File: src/rtl/alu_pkg.sv
// Shared opcode, flag and FSM definitions for the ALU request scheduler.
// Latency: n/a (type and constant package only).
// Backpressure: n/a.
package alu_pkg;

    localparam logic [3:0] OP_ADD  = 4'h0;
    localparam logic [3:0] OP_SUB  = 4'h1;
    localparam logic [3:0] OP_AND  = 4'h2;
    localparam logic [3:0] OP_OR   = 4'h3;
    localparam logic [3:0] OP_XOR  = 4'h4;
    localparam logic [3:0] OP_NOT  = 4'h5;
    localparam logic [3:0] OP_SHL  = 4'h6;
    localparam logic [3:0] OP_SHR  = 4'h7;
    localparam logic [3:0] OP_INC  = 4'h8;
    localparam logic [3:0] OP_DEC  = 4'h9;
    localparam logic [3:0] OP_SLT  = 4'hA;
    localparam logic [3:0] OP_LAST = OP_SLT;

    localparam int FLAG_C = 0;
    localparam int FLAG_V = 1;
    localparam int FLAG_Z = 2;
    localparam int FLAG_N = 3;

    typedef enum logic [1:0] {
        IDLE    = 2'd0,
        ISSUE   = 2'd1,
        CAPTURE = 2'd2,
        RESP    = 2'd3
    } state_t;

    typedef struct packed {
        logic [3:0] op;
        logic [7:0] a;
        logic [7:0] b;
    } alu_req_t;

    function automatic logic op_legal(input logic [3:0] op);
        return op <= OP_LAST;
    endfunction

endpackage

File: src/rtl/alu_sched_rr_arbiter.sv
// Round-robin one-hot grant; search begins one past the last granted index.
// Latency: purely combinational, the caller owns the pointer register.
// Backpressure: none, grants whatever is requested this cycle.
module rr_arbiter #(
    parameter int N     = 4,
    parameter int IDX_W = 2
) (
    input  logic [N-1:0]     req,
    input  logic [IDX_W-1:0] ptr,
    output logic [N-1:0]     gnt,
    output logic [IDX_W-1:0] gnt_idx
);

    logic [IDX_W-1:0] idx;

    always_comb begin
        gnt     = '0;
        gnt_idx = '0;
        idx     = '0;
        for (int i = 1; i <= N; i++) begin
            idx = IDX_W'((int'(ptr) + i) % N);
            if (req[idx] && (gnt == '0)) begin
                gnt[idx] = 1'b1;
                gnt_idx  = idx;
            end
        end
    end

endmodule

File: src/rtl/alu_sched.sv
// Shares one registered ALU between NUM_REQ requesters; optional ALU_SCHED_PRIO_EN gives requester 0 strict priority.
// Latency: legal op accept T -> alu_en T+1 -> capture T+2 -> resp_valid T+3; illegal op resp_valid T+1.
// Backpressure: response held until resp_ready; no request is accepted until the response drains.
module alu_sched
    import alu_pkg::*;
#(
    parameter int NUM_REQ = 4,
    parameter int ID_W    = 2
) (
    input  logic                 clk,
    input  logic                 rst,
    input  logic [NUM_REQ-1:0]   req_valid,
    output logic [NUM_REQ-1:0]   req_ready,
    input  logic [NUM_REQ*8-1:0] req_a,
    input  logic [NUM_REQ*8-1:0] req_b,
    input  logic [NUM_REQ*4-1:0] req_op,
    output logic                 resp_valid,
    input  logic                 resp_ready,
    output logic [ID_W-1:0]      resp_id,
    output logic [7:0]           resp_out,
    output logic [3:0]           resp_flags,
    output logic                 resp_err,
    output logic                 alu_en,
    output logic [7:0]           alu_a,
    output logic [7:0]           alu_b,
    output logic [3:0]           alu_op,
    input  logic [7:0]           alu_out,
    input  logic [3:0]           alu_flags
);

    state_t             state;
    logic [ID_W-1:0]    ptr;
    logic [NUM_REQ-1:0] arb_req;
    logic [NUM_REQ-1:0] gnt_rr;
    logic [ID_W-1:0]    gnt_idx_rr;
    logic [NUM_REQ-1:0] gnt;
    logic [ID_W-1:0]    gnt_idx;
    alu_req_t           sel;

`ifdef ALU_SCHED_PRIO_EN
    // Requester 0 bypasses the ring; the others rotate among themselves.
    assign arb_req = {req_valid[NUM_REQ-1:1], 1'b0};
`else
    assign arb_req = req_valid;
`endif

    rr_arbiter #(
        .N     (NUM_REQ),
        .IDX_W (ID_W)
    ) u_arb (
        .req     (arb_req),
        .ptr     (ptr),
        .gnt     (gnt_rr),
        .gnt_idx (gnt_idx_rr)
    );

    always_comb begin
        gnt     = gnt_rr;
        gnt_idx = gnt_idx_rr;
`ifdef ALU_SCHED_PRIO_EN
        if (req_valid[0]) begin
            gnt     = NUM_REQ'(1);
            gnt_idx = '0;
        end
`endif
    end

    always_comb begin
        sel.op = req_op[4*gnt_idx +: 4];
        sel.a  = req_a[8*gnt_idx +: 8];
        sel.b  = req_b[8*gnt_idx +: 8];
    end

    // Accept is same-cycle so a requester that drops valid is never granted.
    assign req_ready = (state == IDLE && !rst) ? gnt : '0;

    always_ff @(posedge clk) begin
        if (rst) begin
            state      <= IDLE;
            ptr        <= ID_W'(NUM_REQ - 1);
            alu_en     <= 1'b0;
            alu_a      <= '0;
            alu_b      <= '0;
            alu_op     <= '0;
            resp_valid <= 1'b0;
            resp_id    <= '0;
            resp_out   <= '0;
            resp_flags <= '0;
            resp_err   <= 1'b0;
        end else begin
            alu_en <= 1'b0;
            case (state)
                IDLE: begin
                    if (|gnt) begin
                        ptr     <= gnt_idx;
                        resp_id <= gnt_idx;
                        if (op_legal(sel.op)) begin
                            alu_en <= 1'b1;
                            alu_a  <= sel.a;
                            alu_b  <= sel.b;
                            alu_op <= sel.op;
                            state  <= ISSUE;
                        end else begin
                            resp_out   <= '0;
                            resp_flags <= '0;
                            resp_err   <= 1'b1;
                            resp_valid <= 1'b1;
                            state      <= RESP;
                        end
                    end
                end
                ISSUE: begin
                    state <= CAPTURE;
                end
                CAPTURE: begin
                    resp_out   <= alu_out;
                    resp_flags <= alu_flags;
                    resp_err   <= 1'b0;
                    resp_valid <= 1'b1;
                    state      <= RESP;
                end
                RESP: begin
                    if (resp_ready) begin
                        resp_valid <= 1'b0;
                        state      <= IDLE;
                    end
                end
                default: state <= IDLE;
            endcase
        end
    end

endmodule

File: config.mk
export PLATFORM = ihp-sg13g2
export DESIGN_NAME = alu_sched
export DESIGN_NICKNAME = d
export VERILOG_FILES = /design/src/rtl/alu_pkg.sv /design/src/rtl/alu_sched_rr_arbiter.sv /design/src/rtl/alu_sched.sv
export SDC_FILE = /design/constraint.sdc
export NUM_CORES = 1
export LEC_CHECK = 0
export BUFFER_PORTS_ARGS = -buffer_cell sg13g2_buf_2
export CAP_MARGIN = 20
export CELL_PAD_IN_SITES_DETAIL_PLACEMENT = 0
export CELL_PAD_IN_SITES_GLOBAL_PLACEMENT = 1
export CORE_ASPECT_RATIO = 1.75
export CORE_MARGIN = 20
export CORE_UTILIZATION = 25
export DETAILED_ROUTE_END_ITERATION = 12
export PLACE_DENSITY = 0.54
export SYNTH_ARGS = -nofsm -noshare
export SYNTH_HDL_FRONTEND = slang
export SYNTH_SLANG_ARGS = --single-unit
File: constraint.sdc
create_clock -name clk -period 3 [get_ports clk]
set_input_delay 0.15 -clock clk [delete_from_list [all_inputs] [get_ports clk]]
set_output_delay 0.15 -clock clk [all_outputs]
set_load 0.02 [all_outputs]
Word level (Yosys, flattened, before mapping)
Cells that the tools add are included.
{ "op_classes": {"add_sub_neg": 4, "n_mul": 0, "div_mod_pow": 0, "order_cmp": 9, "n_eq_ne": 6, "n_shift": 3, "muxes": 41, "n_bitwise": 5, "reduce_logical": 22} }
{ "ops": {"columns": ["op", "n"], "rows": [
  ["32-bit by 6-bit indexed part select with 8-bit output", 2],
  ["4-bit 2-to-1 mux", 7],
  ["8-bit 2-to-1 mux", 2],
  ["8-bit case mux with 2 select lines", 1],
  ["16-bit by 5-bit indexed part select with 4-bit output", 1],
  ["2-bit 2-to-1 mux", 7],
  ["4-bit zero test", 3],
  ["2-bit by 3-bit less-than comparator with 1-bit output (second input constant)", 4],
  ["1-bit 2-to-1 mux", 12],
  ["4-bit bitwise OR", 3],
  ["1-bit binary-select mux with 2-bit select", 4],
  ["1-bit demux with 2-bit select", 4],
  ["2-bit by 1-bit greater-or-equal comparator with 1-bit output (second input constant)", 4],
  ["1-bit logical AND", 8],
  ["2-bit case mux with 4 select lines", 1],
  ["4-bit case mux with 2 select lines", 1],
  ["3-bit AND reduction", 2],
  ["2-bit by 1-bit adder with 2-bit output (second input constant)", 2],
  ["2-bit adder (second input constant)", 2],
  ["2-bit == test (second input constant)", 2],
  ["4-bit less-or-equal comparator (second input constant)", 1],
  ["2-bit inequality test (second input constant)", 2],
  ["2-bit AND reduction", 2],
  ["4-bit AND reduction", 1],
  ["other kinds (11)", 12]
]} }
{ "word_totals": {"regBits": 41, "latch_bits": 0, "ramBits": 0, "rom_bits": 0, "inputBits": 99, "mem_count": 0} }

Logic depth before layout (Yosys ltp)
Gate-level depths: netlist of run 1.
{ "logic_depth": {"depth_word": 20, "ltp_mapped": 10, "depth_no_buf": 7} }

Cells and area by module
A second synthesis of run 1 with hierarchy kept.
{ "unflattened": {"cells_unflattened": 263, "area_unflattened_um2": 4848.1} }
{ "modules_own_cells": {"columns": ["mod", "n_inst", "cells_per_inst", "area_each_um2", "seq_area_each_um2"], "rows": [
  ["alu_sched", 1, 232, 4543.3, 2008.5],
  ["rr_arbiter", 1, 31, 304.8, 0.0]
]} }

Least setup slack after synthesis of run 1
OpenSTA, ideal clock, no wires.
{ "synth_timing": {"path_kind": "flip-flop to flip-flop", "start": "reg ptr[0]", "end": "reg resp_flags[0]", "arrival_ns": 1.409, "t_required_ns": 2.872, "path_slack_ns": 1.463, "path_stages_with_launch": 11, "path_cell_list": "dfrbpq_1 -> inv_1 -> o21ai_1 -> a221oi_1 -> buf_4 -> buf_16 -> mux4_1 -> o21ai_1 -> a21oi_2 -> buf_2 -> o21ai_1"} }
{ "synth_between": {"elab_chain_cells": 19, "elab_cells_between_ends": 55, "cone_classes": "add/sub (4); order compare (9); eq/ne (2); shift (1); mux (24); bitwise (3); reduce/logical (12)"} }
{ "synth_lines": {"columns": ["item", "line_no", "rtl"], "rows": [
  ["start: declaration", "alu_sched.sv:32", "logic [ID_W-1:0] ptr;"],
  ["start signal: assignment", "alu_sched.sv:80", "ptr <= ID_W'(NUM_REQ - 1);"],
  ["start signal: assignment", "alu_sched.sv:95", "ptr <= gnt_idx;"],
  ["2-bit by 1-bit adder with 2-bit output", "alu_sched_rr_arbiter.sv:21", "idx = IDX_W'((int'(ptr) + i) % N);"],
  ["2-bit by 3-bit less-than comparator with 1-bit output (implied by the code) or 2-bit by 1-bit greater-or-equal comparator with 1-bit output (tied branches)", "alu_sched_rr_arbiter.sv:23", "gnt[idx] = 1'b1;"],
  ["1-bit logical AND (implied by the code)", "alu_sched_rr_arbiter.sv:23", null],
  ["1-bit 2-to-1 mux (implied by the code)", "alu_sched_rr_arbiter.sv:23", null],
  ["1-bit demux with 2-bit select", "alu_sched_rr_arbiter.sv:23", null],
  ["4-bit 2-to-1 mux", "alu_sched_rr_arbiter.sv:22", "if (req[idx] && (gnt == '0)) begin"],
  ["4-bit zero test", "alu_sched_rr_arbiter.sv:22", null],
  ["1-bit logical AND", "alu_sched_rr_arbiter.sv:22", null],
  ["[3 not listed]", null, null],
  ["4-bit 2-to-1 mux", "alu_sched_rr_arbiter.sv:22", null],
  ["4-bit zero test", "alu_sched_rr_arbiter.sv:22", null],
  ["1-bit logical AND", "alu_sched_rr_arbiter.sv:22", null],
  ["2-bit 2-to-1 mux", "alu_sched_rr_arbiter.sv:22", null],
  ["16-bit by 5-bit indexed part select with 4-bit output", "alu_sched.sv:69", "sel.op = req_op[4*gnt_idx +: 4];"],
  ["4-bit less-or-equal comparator", "alu_pkg.sv:38", "return op <= OP_LAST;"],
  ["2-bit inequality test (no line)", null, null],
  ["3-bit AND reduction (no line) *", null, null],
  ["end signal: assignment", "alu_sched.sv:117", "resp_flags <= alu_flags;"],
  ["end: declaration", "alu_sched.sv:21", "output logic [3:0] resp_flags,"]
]} }
Mark *: on every way between the ends. The rest lies on a longest branch, timed or not. The select of a mux whose other input is x is not followed.
A chain may end at the register's enable or synchronous reset.

Final worst setup path of run 1
{ "layout_timing": {"start": "reg ptr[0]", "end": "reg alu_a[7]"} }
{ "layout_between": {"elab_chain_cells": 18, "elab_cells_between_ends": 54, "cone_classes": "add/sub (4); order compare (9); shift (2); mux (24); bitwise (3); reduce/logical (12)"} }
{ "layout_lines": {"columns": ["item", "line_no", "rtl"], "rows": [
  ["2-bit by 1-bit adder with 2-bit output", "alu_sched_rr_arbiter.sv:21", null],
  ["2-bit by 3-bit less-than comparator with 1-bit output (implied by the code) or 2-bit by 1-bit greater-or-equal comparator with 1-bit output (tied branches)", "alu_sched_rr_arbiter.sv:23", null],
  ["1-bit logical AND (implied by the code)", "alu_sched_rr_arbiter.sv:23", null],
  ["1-bit 2-to-1 mux (implied by the code)", "alu_sched_rr_arbiter.sv:23", null],
  ["1-bit demux with 2-bit select", "alu_sched_rr_arbiter.sv:23", null],
  ["4-bit 2-to-1 mux", "alu_sched_rr_arbiter.sv:22", null],
  ["4-bit zero test", "alu_sched_rr_arbiter.sv:22", null],
  ["1-bit logical AND", "alu_sched_rr_arbiter.sv:22", null],
  ["[2 not listed]", null, null],
  ["1-bit logical AND", "alu_sched_rr_arbiter.sv:22", null],
  ["4-bit 2-to-1 mux", "alu_sched_rr_arbiter.sv:22", null],
  ["4-bit zero test", "alu_sched_rr_arbiter.sv:22", null],
  ["1-bit logical AND", "alu_sched_rr_arbiter.sv:22", null],
  ["2-bit 2-to-1 mux", "alu_sched_rr_arbiter.sv:22", null],
  ["16-bit by 5-bit indexed part select with 4-bit output", "alu_sched.sv:69", null],
  ["4-bit less-or-equal comparator", "alu_pkg.sv:38", null],
  ["3-bit AND reduction (no line)", null, null],
  ["end signal: assignment", "alu_sched.sv:99", "alu_a <= sel.a;"],
  ["end: declaration", "alu_sched.sv:24", "output logic [7:0] alu_a,"]
]} }
Parallel ways exist; a longest one is shown, timed or not. The select of a mux whose other input is x is not followed.

==> flow_summary.json, run 1 <==
{
  "run_status": "completed",
  "synth_top_area_share_pct": 42.6,
  "cellLeakagePower_nw": 768,
  "insertion_delay_ns": 0.18,
  "postCtsHoldBufs": 0,
  "routed_wl_mm": 13.0,
  "crit_start": "ptr[0]",
  "antenna_cells": 0,
  "hold_depth": 3,
  "viasPerCell": 5.16,
  "layout.nets": 548,
  "port-buffer-count": 139,
  "syn_area_sq_um": 4710,
  "max_cap_violations": 0,
  "ys_seq_elements": 41,
  "grt.busiest_layer": "Metal2",
  "grtUsagemetal3_pct": 8.54,
  "clkSlewWorstSetupHoldPaths_ns": 0.03,
  "drv_fanout": 0,
  "grt_setup_unrepaired": "no",
  "end_kind": "flop",
  "tritoncts": "built",
  "worstPathArrival_ns": 2.29,
  "postRouteAntennaNets": 0,
  "worst_slack_ns": 0.763,
  "die-height_um": 222,
  "layout-area-overhead-vs-synth_pct": 36.7,
  "cts_sinks": 41,
  "gp_congestion": 0.583,
  "hold_class": "in -> reg",
  "grtUsagemetal4_pct": 0,
  "slew_viol_final": 0,
  "tightest_slew_ns": 0.452,
  "use_metal2_pct": 14.3,
  "io_pins": 140,
  "cts-buffers-inserted": 9,
  "synthTopCellsByCount": "dfrbpq_1 (41), nor2b_1 (24), o21ai_1 (24)",
  "reg2reg_from": "ptr[0]",
  "netlist_instances": 255,
  "power_density_nw_per_um2": 280,
  "drt-wirelength-per-cell_um": 28.6,
  "period_share_pct": 74.6,
  "cts.repair.resized": 0,
  "synth.largest_area_cell": "dfrbpq_1",
  "cpPeakStageDelay_ns": 0.41,
  "ir_drop_v": 0.00475,
  "tap_cells": 0,
  "vias": 2343,
  "crit_chain": "inv_1, o21ai_1, a221oi_1, buf_2, mux4_1, nor2_2, a21oi_2, buf_1, mux2_1",
  "ys.flop_type": "dfrbpq_1",
  "antenna_found_initial": 0,
  "grt_max_degree": 9,
  "synth.most_common_cell": "dfrbpq_1",
  "drive_gt1_share_pct": 33.7,
  "r2r_slack_ns": 0.76,
  "fill_cells": 1247,
  "grt_pass1_vias": 2526,
  "final.setup.tns_ns": 0,
  "min_from": "alu_flags[3]",
  "fp.coreArea_sq_um": 18300,
  "max-slew-margin-rel_pct": 82.0,
  "avgSynthCellArea_sq_um": 18.5,
  "dpl_worst_slack_ns": 0.712,
  "multiInputGateArea_sq_um": 2380,
  "grt_pass1_wl_mm": 18.5,
  "dieArea_sq_um": 31900,
  "cts_max_path_buffers": 2,
  "htree_num_levels": 3,
  "die_width_um": 144,
  "final-setup-viol-count": 0,
  "ys_warn_count": 1,
  "hold_viol_final": 0,
  "num_rows": 47,
  "fmax_mhz": 447,
  "total_power_w": 0.00180,
  "criticalPathCategory": "reg -> reg",
  "drc": 0,
  "synth_cell_types": 28,
  "finClkSkew_ns": 0.00355,
  "gr-usage-all-layers_pct": 5.57,
  "cts_setup_buffers": 0,
  "drt_iter0_markers": 115,
  "min_period_ns": 2.24,
  "r2r-end": "alu_a[7]",
  "initial_core_util_pct": 25.7,
  "yosysSeqAreaShare_pct": 42.6,
  "cts_root_buf": "buf_8",
  "grt_overflow": 0,
  "start_kind": "flop",
  "whs_endpoint": "resp_flags[3]",
  "worst_path_max_delay_cell": "a221oi_1",
  "crit_fanout": 8,
  "dpl.hpwl_mm": 11.0,
  "rr_worst_depth": 9,
  "synth.area.top_cells": "dfrbpq_1 (43%), mux4_1 (16%), mux2_1 (7.3%)",
  "drt_pass1_iterations": 4,
  "worstPathRequired_ns": 3.06,
  "ff_latch_area_sq_um": 2010
}
==> how the worst max path moves through the flow <==
stage	to	cells after the start	slack [ns]
6_report	alu_a[7]	9	0.76
5_1_grt	alu_a[7]	10	0.56
4_1_cts	alu_a[7]	9	0.72
3_5_place_dp	alu_b[6]	10	0.71
3_3_place_gp	alu_a[0]	10	0.76
2_1_floorplan	resp_flags[0]	10	1.46
==> registers in the layout (all words and copies together) (netlist names) <==
name / cells
alu_b: 8
resp_out: 8
state: 2
resp_err: 1
ptr: 2
alu_a: 8
alu_en: 1
resp_id: 2
resp_flags: 4
resp_valid: 1
alu_op: 4
==> stage by stage <==
stage               area, sq um  util [%]  hold WS [ns]  cells
finish                     6440      35.1         0.138    454
global route               6440      35.1         0.126    454
CTS                        6440      35.1         0.122    454
detailed placement         6190      33.8         0.288    438
global placement           6190      33.8         0.282    438
floorplan                  5000         -         0.246    295
==> cells in the final DEF, fill, tap and decap left out <==
cell type / n
buf_2: 140
dfrbpq_1: 41
tiehi: 41
inv_1: 27
nor2b_1: 24
o21ai_1: 24
and2_1: 22
nand2_1: 20
mux4_1: 20
mux2_1: 19
buf_1: 18
nor2_1: 13
a21oi_1: 9
buf_8: 9
nand2b_1: 5
a221oi_1: 5
a21o_1: 4
nor2_2: 2
or2_1: 2
nor3_1: 2
a21oi_2: 2
nor4_1: 1
and3_1: 1
nand3b_1: 1
a22oi_1: 1
nand3_1: 1
==> per-layer routing <==
| metal | vias to the layer above | wire length, um |
|---|---|---|
| Metal1 | 1289 | - |
| Metal2 | 1040 | 7150 |
| Metal3 | 14 | 5800 |
| Metal4 | 0 | 30 |
| Metal5 | - | 0 |
==> final cells by class <==
type | count | area share [%]
multi-input cells | 178 | 36.9
flip-flops and latches | 41 | 31.2
repair buffers | 158 | 21.7
tie cells | 41 | 4.62
clock buffers | 9 | 3.30
inverters | 20 | 1.69
clock inverters | 7 | 0.592
==> worst max-delay path, delay by kind of cell, from the launching register on <==
kind | cells | cell delay, ns
buffers and inverters | 3 | 0.64
multiplexers | 2 | 0.51
flip-flops | 1 | 0.23
AO/OA/AOI/OAI | 3 | 0.67
AND/OR/NAND/NOR | 1 | 0.06
==> kinds of logic after synthesis <==
kind of cell | share of synthesized area [%]
and+or+nand+nor | 17.1
AOI/OAI and AO/OA | 9.82
DFF | 42.6
muxes | 23.5
buffers and inverters | 6.78
other | 0.154
==> power breakdown <==
group | total, W | switching, W | internal [W]
logic | 0.000540 | 0.000250 | 0.000290
clock network | 0.000380 | 0.000152 | 0.000227
registers | 0.000883 | 0.0000284 | 0.000855
Power figures use the tool's default switching activity.
==> run 2: changes to the inputs <==
--- a/config.mk
+++ b/config.mk
@@ -13,7 +13,7 @@
 export CORE_MARGIN = 20
 export CORE_UTILIZATION = 25
 export DETAILED_ROUTE_END_ITERATION = 12
-export PLACE_DENSITY = 0.54
+export PLACE_DENSITY = 0.57
 export SYNTH_ARGS = -nofsm -noshare
 export SYNTH_HDL_FRONTEND = slang
 export SYNTH_SLANG_ARGS = --single-unit
==> constraint.sdc (replaced) <==
create_clock -name clk -period 2.05 [get_ports clk]
set_input_delay 0.1025 -clock clk [delete_from_list [all_inputs] [get_ports clk]]
set_output_delay 0.1025 -clock clk [all_outputs]
set_load 0.02 [all_outputs]
==> run 2 against run 1 <==
Clock-buffer cell count stayed put. Combinational power increased by 45%. Clock skew is 0.0022 ns lower. Via count down 0.43%. Setup slack lost 0.55 ns. Power is 46% higher. Maximum frequency increased by 21%. Cell count up 0.66%. Non-clock buffer count increased by 3. Sequential share of layout area decreased by 0.13 points. Critical path type unchanged. Critical endpoint is now alu_b[6]. Largest cell class unchanged. Largest power group unchanged.
==> flow_summary.json, run 2 (synthesis gave the netlist of run 1 again) <==
{
  "crit_chain": "buf_1, nand2b_1, a21oi_1, a221oi_1, buf_2, buf_1, buf_1, mux4_1, and2_1, mux2_1",
  "grt_max_degree": 9,
  "vias": 2333,
  "fin_util_pct": 35.3,
  "final_cell_mix": "buf_2 (143), dfrbpq_1 (41), tiehi (41)",
  "layout.nets": 551,
  "seqPwrFrac_pct": 49.2,
  "final-setup-viol-count": 0,
  "worst_slack_ns": 0.208,
  "pwr-share-clk_pct": 21.1,
  "min_from": "alu_flags[3]",
  "cts_max_path_buffers": 2,
  "viasPerCell": 5.11,
  "drc": 0,
  "rr_worst_depth": 10,
  "dpl_worst_slack_ns": 0.141,
  "crit_family": "buffers and inverters",
  "insertion_delay_ns": 0.17,
  "wl_metal4_um": 211,
  "layout-area-overhead-vs-synth_pct": 37.3,
  "drv_fanout": 0,
  "total_power_w": 0.00264,
  "reg2reg_from": "ptr[1]",
  "final.setup.tns_ns": 0,
  "max-slew-margin-rel_pct": 85.2,
  "drt-metal2-wl_mm": 6.55,
  "io_pins": 140,
  "criticalPathCategory": "reg -> reg",
  "drt_iter0_markers": 67,
  "antenna_cells": 0,
  "fmax_mhz": 543,
  "drive_gt1_share_pct": 34.1,
  "tap_cells": 0,
  "postCtsHoldBufs": 0,
  "final_common_cell": "buf_2",
  "pwr-share-comb_pct": 29.7,
  "ir_drop_v": 0.00250,
  "crit_fanout": 8,
  "hold_depth": 3,
  "p_switching_w": 0.000626,
  "worstPathArrival_ns": 1.90,
  "period_share_pct": 89.9,
  "end_kind": "flop",
  "cts_sinks": 41,
  "path_buf_inv": 4,
  "crit_start": "ptr[1]",
  "gp_congestion": 0.577,
  "drt-wirelength-per-cell_um": 28.2,
  "dieArea_sq_um": 31900,
  "max_cap_violations": 0,
  "dpl.hpwl_mm": 11.0,
  "port-buffer-count": 139,
  "grt_pass1_wl_mm": 19.0,
  "tritoncts": "built",
  "clkSlewWorstSetupHoldPaths_ns": 0.03,
  "hold_viol_final": 0,
  "drt_pass1_iterations": 4,
  "cpPeakStageDelay_ns": 0.26,
  "routed_wl_mm": 12.9,
  "grt_setup_unrepaired": "no",
  "num_rows": 47,
  "die_width_um": 144,
  "run_status": "completed",
  "reg_top3": "alu_a (8), alu_b (8), resp_out (8)",
  "initial_core_util_pct": 25.7,
  "start_kind": "flop",
  "tightest_slew_ns": 0.372,
  "crit_cells": 10,
  "htree_num_levels": 3,
  "die-height_um": 222,
  "hold_class": "in -> reg",
  "grt_pass1_vias": 2625,
  "critPathMostFrequentCell": "buf_1",
  "cts-buffers-inserted": 9,
  "dr_wl_metal3_mm": 6.14,
  "worstPathRequired_ns": 2.11,
  "fp.coreArea_sq_um": 18300,
  "postRouteAntennaNets": 0,
  "power_density_nw_per_um2": 408,
  "finClkSkew_ns": 0.00135,
  "min_period_ns": 1.84,
  "instances_no_fill": 457,
  "worst_path_max_delay_cell": "buf_1",
  "cts_root_buf": "buf_8",
  "grt_overflow": 0,
  "antenna_found_initial": 0,
  "p_int_w": 0.00201,
  "cellLeakagePower_nw": 763,
  "slew_viol_final": 0,
  "switching_share_pct": 23.7,
  "place_inst": 440,
  "gr-usage-all-layers_pct": 5.66
}
run 2: changes by cell type in the layout (fill, tap and decap cells not counted), sizes merged:
cell,delta
buf,+3
run 2: what timing repair did:
item                                    CTS  global route
setup buffers                             0             1
endpoints found under the setup margin    0            10
gates resized for setup                   0             1
run 2: through the flow:
stage | hold slack (ns) | area (sq um)
final | 0.0894 | 6470
after global routing | 0.0785 | 6470
after CTS | 0.0748 | 6460
after detailed placement | 0.269 | 6210
after global placement | 0.266 | 6210
after floorplan | 0.198 | 5000
run 2: worst paths after layout:
kind	to	slack [ns]
worst min register to register	alu_op[3]	0.29
worst min-delay path	resp_flags[3]	0.09
worst max register to register	alu_b[6]	0.21
worst max-delay path	alu_b[6]	0.21
run 2: layout make-up:
type,instances,area [sq um]
Clock buffer,9,212
Clock inverter,7,38.1
Fill cell,1252,11900
Inverter,20,109
Multi-Input combinational cell,178,2380
Sequential cell,41,2010
Tie cell,41,298
Timing Repair Buffer,161,1430
run 2: worst min-delay path, cell delays in order:
cell and delay (ns):
buf_2 0.06, nand2_1 0.03, o21ai_1 0.04
run 2: per-layer routing:
| layer | vias up | share of wire, % | global-route usage [%] |
|---|---|---|---|
| Metal5 | - | 0 | 0 |
| Metal4 | 0 | 1.6 | 0 |
| Metal3 | 22 | 48 | 9.43 |
| Metal2 | 1017 | 51 | 13.6 |
| Metal1 | 1294 | - | - |
run 2: power by group through the flow:
stage          combinational [W]  sequential, W  clock (W)
2_1_floorplan           0.000518        0.00136          0
3_3_place_gp            0.000796        0.00131          0
3_5_place_dp            0.000797        0.00131          0
4_1_cts                 0.000799        0.00130   0.000575
5_1_grt                 0.000857        0.00131   0.000609
6_report                0.000784        0.00130   0.000556
==> run 3: changes to the inputs <==
--- a/config.mk
+++ b/config.mk
@@ -5,6 +5,7 @@
 export SDC_FILE = /design/constraint.sdc
 export NUM_CORES = 1
 export LEC_CHECK = 0
+export ABC_AREA = 1
 export BUFFER_PORTS_ARGS = -buffer_cell sg13g2_buf_2
 export CAP_MARGIN = 20
 export CELL_PAD_IN_SITES_DETAIL_PLACEMENT = 0
@@ -13,7 +14,7 @@
 export CORE_MARGIN = 20
 export CORE_UTILIZATION = 25
 export DETAILED_ROUTE_END_ITERATION = 12
-export PLACE_DENSITY = 0.57
+export PLACE_DENSITY = 0.58
 export SYNTH_ARGS = -nofsm -noshare
 export SYNTH_HDL_FRONTEND = slang
 export SYNTH_SLANG_ARGS = --single-unit
==> run 3 against run 2 <==
The run now ends with negative setup slack unresolved. Register-to-register slack got worse by 0.24 ns. First-iteration DRC count up 48%. Area after synthesis up 8.1%. Synthesized cell count is 53% higher. Maximum frequency shrank 11%. Wire length increased by 19%. Critical path depth up 10. Largest cell class unchanged. Clock skew is 0.0016 ns higher. Highest routed layer unchanged. Die area up 6.2%. Via count up 34%. Design area grew 23%.
==> flow_summary.json, run 3 <==
{
  "clkSlewWorstSetupHoldPaths_ns": 0.03,
  "drt_pass1_iterations": 4,
  "io_pins": 140,
  "tritoncts": "built",
  "grt_overflow": 0,
  "slew_viol_final": 0,
  "wl_metal4_um": 136,
  "hold-worst-slack_ns": 0.106,
  "layout.nets": 753,
  "tightest_slew_ns": 0.255,
  "dr_wl_metal3_mm": 5.89,
  "gr-usage-all-layers_pct": 6.24,
  "synth_top_area_share_pct": 39.5,
  "critPathMostFrequentCell": "nand2_2",
  "tap_cells": 0,
  "run_status": "finished with violations",
  "fp.coreArea_sq_um": 19900,
  "max-slew-margin-rel_pct": 89.8,
  "period_share_pct": 102,
  "ys_seq_elements": 41,
  "hold_class": "in -> reg",
  "crit_family": "simple AND/OR/NAND/NOR gates",
  "die_width_um": 148,
  "cts_sinks": 41,
  "num_rows": 49,
  "gp_congestion": 0.593,
  "postRouteAntennaNets": 0,
  "cts_root_buf": "buf_8",
  "path_buf_inv": 6,
  "finClkSkew_ns": 0.00299,
  "routed_wl_mm": 15.3,
  "drive_gt1_share_pct": 39.5,
  "synth.most_common_cell": "nand2_1",
  "die-height_um": 229,
  "cpPeakStageDelay_ns": 0.24,
  "start_kind": "flop",
  "grt_setup_unrepaired": "yes",
  "worst_path_max_delay_cell": "dfrbpq_2",
  "worstPathRequired_ns": 2.10,
  "cts-buffers-inserted": 9,
  "end_kind": "flop",
  "antenna_cells": 0,
  "vias": 3130,
  "final_common_cell": "buf_2",
  "synth.largest_area_cell": "dfrbpq_1",
  "violations": "negative setup slack",
  "drc": 0,
  "final_cell_mix": "buf_2 (149), buf_1 (70), a21oi_1 (61)",
  "worstPathArrival_ns": 2.13,
  "crit_fanout": 8,
  "reg_top3": "alu_a (8), alu_b (8), resp_out (8)",
  "drt-metal2-wl_mm": 9.31,
  "synth_cell_types": 28,
  "netlist_instances": 389,
  "synth.area.top_cells": "dfrbpq_1 (39%), a21oi_1 (12%), nand2_1 (12%)",
  "port-buffer-count": 139,
  "cts_max_path_buffers": 2,
  "criticalPathCategory": "reg -> reg",
  "viasPerCell": 4.75,
  "crit_chain": "xor2_1, nand2_2, nand2_2, inv_2, nor3_1, nor2_1, nor2b_2, nand3_1, nand2_2, inv_2, buf_1, a21oi_1, a22oi_1, nand2_2, nand2_2, buf_8, buf_16, buf_8, a21oi_2, nor2_1",
  "avgSynthCellArea_sq_um": 13.1,
  "insertion_delay_ns": 0.18,
  "max_cap_violations": 0,
  "htree_num_levels": 3,
  "antenna_found_initial": 0,
  "syn_area_sq_um": 5090,
  "ys.flop_type": "dfrbpq_1",
  "min_period_ns": 2.08,
  "dpl.hpwl_mm": 13.0,
  "grt_pass1_wl_mm": 22.9,
  "synthTopCellsByCount": "nand2_1 (82), a21oi_1 (67), nor2_1 (45)",
  "layout-area-overhead-vs-synth_pct": 56.4,
  "fill_cells": 1375,
  "worst_slack_ns": -0.0314,
  "drt_iter0_markers": 99,
  "final-setup-viol-count": 19,
  "initial_core_util_pct": 25.6,
  "yosysSeqAreaShare_pct": 39.5,
  "grt_pass1_vias": 3292,
  "ys_warn_count": 1,
  "grt_max_degree": 9,
  "fmax_mhz": 480,
  "dieArea_sq_um": 33800,
  "hold_viol_final": 0,
  "drv_fanout": 0,
  "drt-wirelength-per-cell_um": 23.3
}
[run 3: logic make-up after synthesis]
logic type | synth area share [%]
buf+inv | 9.16
other cells | 0.143
mux | 6.06
compound gates | 18.0
flops | 39.5
xor+xnor | 0.570
simple gates | 26.6
[run 3: path summary, 6_finish.rpt]
path / from / cells past startpoint / to / slack, ns
hold reg to reg: resp_valid / 2 / resp_valid / 0.29
setup reg to reg: ptr[0] / 20 / alu_a[1] / -0.03
hold / removal: alu_out[4] / 3 / resp_out[4] / 0.11
setup / recovery: ptr[0] / 20 / alu_a[1] / -0.03
[run 3: area by class of cell]
type / count / area (sq um) / area share (%)
multi-input cells: 287 / 2850 / 35.8
repair buffers: 236 / 2330 / 29.3
flip-flops and latches: 41 / 2010 / 25.2
tie cells: 41 / 298 / 3.74
inverters: 38 / 223 / 2.80
clock buffers: 9 / 212 / 2.67
clock inverters: 7 / 38.1 / 0.478
[run 3: routing by layer]
metal	part of all wire [%]	GRT usage, %	vias up
Metal1	-	-	1794
Metal2	61	17.9	1316
Metal3	38	8.34	20
Metal4	0.89	0	0
Metal5	0	0	-
[run 3: metrics by stage]
stage                     worst slack (ns)  instances  utilization, %  setup TNS, ns  area (sq um)
after CTS                          -0.0154        655            39.0         -0.105          7760
after floorplan                     0.0986        429               -              0          5380
after global routing                -0.207        659            40.0          -6.26          7960
after detailed placement            -0.187        629            35.4          -4.87          7040
final                              -0.0314        659            40.0         -0.221          7960
after global placement              -0.149        629            35.4          -2.87          7040
[run 3: repair_timing]
item / in CTS / in global routing
setup buffers: 12 / 4
gates resized for setup: 69 / 36
endpoints found under the hold margin: 0 / 0
hold buffers: 0 / 0
endpoints found under the setup margin: 37 / 38
pin swaps: 25 / 13
cloned: 0 / 0
[run 3: worst register-to-register path, stage by stage, from the launching register on]
cell      delay, ns
dfrbpq_2       0.24
xor2_1         0.17
nand2_2        0.07
nand2_2        0.07
inv_2          0.04
nor3_1         0.14
nor2_1         0.09
nor2b_2        0.10
nand3_1        0.07
nand2_2        0.14
inv_2          0.07
buf_1          0.07
a21oi_1        0.05
a22oi_1        0.14
nand2_2        0.10
nand2_2        0.05
buf_8          0.09
buf_16         0.08
buf_8          0.06
a21oi_2        0.05
nor2_1         0.06
Power of run 3 is left out: the tool's default activity adds up to more than one toggle a clock period on the data nets, which glitch-free logic cannot reach.
